File: src/rtl/list_free_mgr.sv
// list_free_mgr: free-list manager and round-robin allocation arbiter for a
// linked-list node pool of N nodes.
//
// After reset the block walks the pool once, linking node i to node i+1, and
// then serves one allocation per cycle from the head of a LIFO free list.
// A free in the same cycle as a grant is forwarded straight to the winner
// (bypass) without touching the list.
//
// Optional build macro: LIST_FREE_MGR_CHECK_EN
//   When defined, an ownership bitmap tracks which pointers are out on loan.
//   A free of a pointer that is not owned (double free) is dropped and
//   raises err. When undefined, only the overflow check (free while the list
//   is already full) raises err.
//
// Handshakes:
//   alloc: a requester holds alloc_req[i] until it sees alloc_gnt[i] high in
//          the same cycle; alloc_ptr is meaningful only while |alloc_gnt.
//   free:  free_vld is accepted in any cycle where free_rdy is high; there is
//          no back-pressure other than free_rdy (low during the init sweep).
//
// state_dbg exposes the FSM state (0 = INIT, 1 = RUN) for external checkers.

module list_free_mgr #(
  parameter  int N     = 256,
  parameter  int N_REQ = 2,
  localparam int W_PTR = $clog2(N),
  localparam int W_CNT = $clog2(N + 1)
) (
  input  logic             clk,
  input  logic             rst,
  input  logic [N_REQ-1:0] alloc_req,
  output logic [N_REQ-1:0] alloc_gnt,
  output logic [W_PTR-1:0] alloc_ptr,
  input  logic             free_vld,
  input  logic [W_PTR-1:0] free_ptr,
  output logic             free_rdy,
  output logic             init_done,
  output logic             empty,
  output logic [W_CNT-1:0] count,
  output logic             err,
  output logic             state_dbg
);

  localparam int RR_W = (N_REQ > 1) ? $clog2(N_REQ) : 1;

  typedef enum logic {
    S_INIT = 1'b0,
    S_RUN  = 1'b1
  } state_t;

  state_t           state_q;
  state_t           state_d;
  logic [W_PTR-1:0] init_idx_q;
  logic [W_PTR-1:0] head_q;
  logic [W_CNT-1:0] count_q;
  logic [RR_W-1:0]  rr_q;
  logic             err_q;
  logic [W_PTR-1:0] nxt [N];

  logic             init_last;
  logic             run;
  logic             full;
  logic             free_acc;
  logic             free_ok;
  logic             dbl_free;
  logic             grant;
  logic             bypass;
  logic             overflow;
  logic             free_push;
  logic             found;
  logic [RR_W-1:0]  winner;
  logic [RR_W-1:0]  rr_next;

  assign init_last = (init_idx_q == W_PTR'(N - 1));
  assign run       = (state_q == S_RUN) && rst;
  assign full      = (count_q == W_CNT'(N));
  assign free_acc  = run && free_vld;

`ifdef LIST_FREE_MGR_CHECK_EN
  logic [N-1:0] owned_q;

  // A free is only honoured for a pointer currently out on loan.
  assign free_ok  = free_acc && owned_q[free_ptr];
  assign dbl_free = free_acc && !owned_q[free_ptr];

  // Ownership bitmap: set on grant, cleared on accepted free; in bypass the
  // same pointer is cleared and re-set, so the later set wins.
  always_ff @(posedge clk) begin
    if (!rst || state_q == S_INIT) begin
      owned_q <= '0;
    end else begin
      if (free_push || bypass) owned_q[free_ptr] <= 1'b0;
      if (grant)               owned_q[alloc_ptr] <= 1'b1;
    end
  end
`else
  assign free_ok  = free_acc;
  assign dbl_free = 1'b0;
`endif

  // A grant may be fed by the list itself or by a same-cycle bypassed free.
  assign grant     = run && (|alloc_req) && ((count_q != '0) || free_ok);
  assign bypass    = grant && free_ok;
  assign overflow  = free_ok && !grant && full;
  assign free_push = free_ok && !grant && !full;

  // Round-robin winner: first request at or above rr_q, else first overall.
  always_comb begin
    found  = 1'b0;
    winner = '0;
    for (int j = 0; j < N_REQ; j++) begin
      if (!found && alloc_req[j] && (RR_W'(j) >= rr_q)) begin
        found  = 1'b1;
        winner = RR_W'(j);
      end
    end
    for (int j = 0; j < N_REQ; j++) begin
      if (!found && alloc_req[j]) begin
        found  = 1'b1;
        winner = RR_W'(j);
      end
    end
    rr_next = (winner == RR_W'(N_REQ - 1)) ? '0 : winner + RR_W'(1);
  end

  // Grant vector and pointer; bypass hands the freed pointer straight out.
  always_comb begin
    alloc_gnt = '0;
    if (grant) alloc_gnt = N_REQ'(1) << winner;
    alloc_ptr = bypass ? free_ptr : head_q;
  end

  // FSM state register.
  always_ff @(posedge clk) begin
    if (!rst) state_q <= S_INIT;
    else      state_q <= state_d;
  end

  // FSM next state: INIT sweeps once over the pool, then RUN forever.
  always_comb begin
    state_d = state_q;
    if (state_q == S_INIT && init_last) state_d = S_RUN;
  end

  // FSM outputs.
  always_comb begin
    init_done = run;
    free_rdy  = run;
    empty     = !rst || (count_q == '0);
    state_dbg = (state_q == S_RUN);
  end

  assign count = count_q;
  assign err   = err_q;

  // Head, count, round-robin pointer, init index and sticky error.
  always_ff @(posedge clk) begin
    if (!rst) begin
      init_idx_q <= '0;
      head_q     <= '0;
      count_q    <= '0;
      rr_q       <= '0;
      err_q      <= 1'b0;
    end else if (state_q == S_INIT) begin
      init_idx_q <= init_idx_q + W_PTR'(1);
      if (init_last) begin
        head_q  <= '0;
        count_q <= W_CNT'(N);
      end
    end else begin
      if (grant) begin
        rr_q <= rr_next;
        if (!bypass) begin
          head_q  <= nxt[head_q];
          count_q <= count_q - W_CNT'(1);
        end
      end else if (free_push) begin
        head_q  <= free_ptr;
        count_q <= count_q + W_CNT'(1);
      end
      if (overflow || dbl_free) err_q <= 1'b1;
    end
  end

  // Next-pointer array: linear links during INIT, push-to-head on free.
  always_ff @(posedge clk) begin
    if (rst && state_q == S_INIT) begin
      nxt[init_idx_q] <= init_idx_q + W_PTR'(1);
    end else if (rst && free_push) begin
      nxt[free_ptr] <= head_q;
    end
  end

endmodule

File: config.mk
export PLATFORM = asap7
export DESIGN_NAME = list_free_mgr
export DESIGN_NICKNAME = d
export VERILOG_FILES = /design/src/rtl/list_free_mgr.sv
export SDC_FILE = /design/constraint.sdc
export NUM_CORES = 2
export LEC_CHECK = 0
export BUFFER_PORTS_ARGS = -buffer_cell BUFx2_ASAP7_75t_R
export CAP_MARGIN = 20
export CORE_ASPECT_RATIO = 0.8
export CORE_UTILIZATION = 35
export CORNER = TC
export CTS_CLUSTER_DIAMETER = 50
export DETAILED_ROUTE_END_ITERATION = 7
export GPL_ROUTABILITY_DRIVEN = 0
export PLACE_DENSITY = 0.61
export REMOVE_ABC_BUFFERS = 1
export SYNTH_ARGS = -nofsm -noshare
export SYNTH_HDL_FRONTEND = slang
export SYNTH_SLANG_ARGS = --single-unit
File: constraint.sdc
# times in ps, capacitances in fF
create_clock -name clk -period 590 [get_ports clk]
set_clock_uncertainty 15 [all_clocks]
set_input_delay 118 -clock clk [delete_from_list [all_inputs] [get_ports clk]]
set_output_delay 118 -clock clk [all_outputs]
set_load 3 [all_outputs]
==> summary.md <==
| Metric | Value |
|---|---|
| Run status | `finished clean` |
| CTS root buf | `BUFx16f` |
| # IOs | `37` |
| Required @ worst endpoint | `671 ps` |
| CTS H-tree depth | `3` |
| Sequential share of power | `0.515` |
| Worst reg-to-reg path cell count | `10` |
| Top-count cell post-synth | `NAND2x1` |
| Die area | `4540 sq um` |
| Die Width | `75.1 microns` |
| Yosys top cell area share | `0.406` |
| CTS tree | `built` |
| Mapped Area | `1500 sq um` |
| Comb pwr share | `0.029` |
| Synth area leader | `DFFHQNx1` |
| Switch share | `0.206` |
| Clk pwr share | `0.456` |
| DRT iter0 DRCs | `2,324` |
| RSZ-0062 raised after global routing | `no` |
| Worst slew margin | `0.246` |
| FFs w/ async S/R, synth | `0` |
| Ys flop type | `DFFHQNx1` |
| Leakage power | `1690 nW` |
| Post-synthesis sequential area ratio | `0.406` |
| Critical path peak fanout | `43` |
| Top cells by area, synth | `DFFHQNx1 41%, NAND2x1 16%, OA21x2 14%` |
| Final Max Tran Viols | `0` |
| CTS Buf Count | `108` |
| Worst-path clk slew | `19 ps` |
| Internal | `6.59 mW` |
| Cell Rows | `216` |
| Pre-CTS WS | `30.6 ps` |
| Worst-Margin Slew | `241 ps` |
| Remaining antenna violation count after routing | `0` |
| CP max-delay cell | `DFFHQNx3` |
| Sinks on Clock Net | `2,084` |
| Initial Utilization | `0.351` |
| Share of cells above drive strength 1 | `0.407` |
| Die Y | `60.5 microns` |
| Clk Latency, worst-skew pair | `117 ps` |
| CP Capture Type | `register` |
| HPWL Detailed | `24.0 mm` |
| CP Cell Sequence | `INVx8, BUFx10, BUFx6f, OA211x2, AOI211x1, OA33x2, AO21x1, OA22x2, AND5x1, AO222x2` |
| Clk buf depth | `3` |
| Final Setup Violations | `0` |
| Post-layout min period | `578 ps` |
| Total grt overflow | `0` |
| CP Class | `register to register` |
| FF+latch count, synth | `2,084` |
| Critical path launch point type | `register` |
| Worst Path Buf+Inv | `3` |
| CP peak stage delay | `98 ps` |
| Max-cap violations | `0` |
| Worst path depth | `10` |
| Pwr dens | `5610 nW/um^2` |
| Worst vdd ir | `3.86 mV` |
| Hold Vio Cnt, Final | `0` |
| Total wire length | `37.8 mm` |
| Mapped Cells | `11,057` |
| Switching pwr | `1.71 mW` |
| Final std cells w/o fill | `11,018` |
| FMAX | `1730 MHz` |
| Vias in the first global route | `83,689` |
| Core Box Area | `4260 sq um` |
| Crit path max-delay family | `compound AO/OA/AOI/OAI gates` |
| Final worst path period share | `0.980` |
| First-pass GRT wire length | `53.7 mm` |
| P&R area growth vs syn | `-1.27%` |
| Pre-antenna DRT Iters | `6` |
| Placed cell count | `10,813` |
| Worst hold path class | `primary input to register` |
| DR WL/cell | `3.43 microns` |
| Total GRT Usage | `0.0950` |
| Final worst slack | `11.9 ps` |
| Antenna cells | `0` |
| Power, Total | `8.29 mW` |
| Via density | `8.95` |
| Synth cell count leaders | `2,751 x NAND2x1, 2,084 x DFFHQNx1, 2,062 x OA21x2, 614 x BUFx2, 589 x OA211x2` |
| Yosys cell types | `46` |
| CTS Hold Bufs | `0` |
| Port bufs | `36` |
| Vias | `98,559` |
| Worst reg-to-reg setup slack | `12 ps` |
| Synth Area per Inst | `0.135 sq um` |
| Synth warn | `1` |
| Hold depth | `2` |
| Largest net degree at the start of global routing | `110` |
| Worst EP arrival | `659 ps` |
| Final #Nets | `10,291` |
| DRC viols | `0` |
[area by class of cell]
type | count | area [sq um]
sequential | 2084 | 608
timing repair buffer | 295 | 34.6
clock buffer | 176 | 58.9
fill | 18106 | 2780
inverter | 428 | 19.1
tap | 650 | 19.0
multi-input combinational | 7359 | 734
clock inverter | 26 | 4.02
[final timing paths]
check	to	from
worst max-delay path	head_q[0]$_SDFFE_PN0P_	register
worst min-delay path	register	free_ptr[1]
worst max register to register	head_q[0]$_SDFFE_PN0P_	register
worst min register to register	rr_q$_SDFFE_PN0P_	rr_q$_SDFFE_PN0P_
[repair_timing]
| item | 4_1_cts | 5_1_grt |
|---|---|---|
| pin swaps | 0 | 1 |
| setup endpoints to repair | 5 | 1 |
| setup buffers | 3 | 0 |
| resized for setup | 8 | 0 |
[power by group through the flow]
stage | combinational (mW) | sequential, mW | clock (mW)
finish | 0.242 | 4.27 | 3.78
global route | 0.251 | 4.26 | 3.90
CTS | 0.240 | 4.28 | 3.79
detailed placement | 0.239 | 4.42 | 0
global placement | 0.238 | 4.42 | 0
floorplan | 0.170 | 4.41 | 0
[cell families (layout without fill, tap and decap cells)]
logic type,Yosys count,after routing,share of synthesized area
AND/OR/NAND/NOR,3808,3808,0.227
AO/OA/AOI/OAI,3538,3538,0.262
adder cells (fa/ha/maj),2,2,0.000273
XOR/XNOR,11,11,0.00118
buffers and inverters,1614,925,0.104
flip-flops,2084,2084,0.406
[metrics by stage]
stage	TNS [ps]	util	hold slack, ps	area, sq um
final	0	0.347	30.0	1480
after global routing	0	0.347	23.2	1480
after CTS	0	0.347	10.8	1480
after detailed placement	0	0.332	43.7	1410
after global placement	0	0.332	43.4	1410
after floorplan	-996561	-	40.9	1360
[layer usage]
layer  global-route usage  vias to the layer above  wire length [microns]
M1                      -                    35385                      -
M2                  0.244                    56560                  15600
M3                  0.182                     6133                  17200
M4                 0.0269                      449                   4290
M5                 0.0104                       24                    605
M6               0.000820                        8                     42
M7               0.000216                        -                     17
[registers in the layout (all words and copies together) (netlist names), named ones only]
name / count
count: 9
err: 1
head_q: 8
init_idx_q: 8
nxt: 2048
rr_q: 1
state_dbg: 1
[cells in the final DEF, fill, tap and decap left out, types with 100 or more instances in the layout]
master,instances
AND2x2,252
OR4x1,110
OA211x2,589
OAI21x1,102
OA21x2,2062
OR2x2,517
NAND2x1,2751
AOI211x1,198
BUFx6f,100
INVx1,422
BUFx3,139
DFFHQNx1,2079
BUFx24,123
AO21x1,316
No activity file was read; power rests on OpenSTA's default activity.
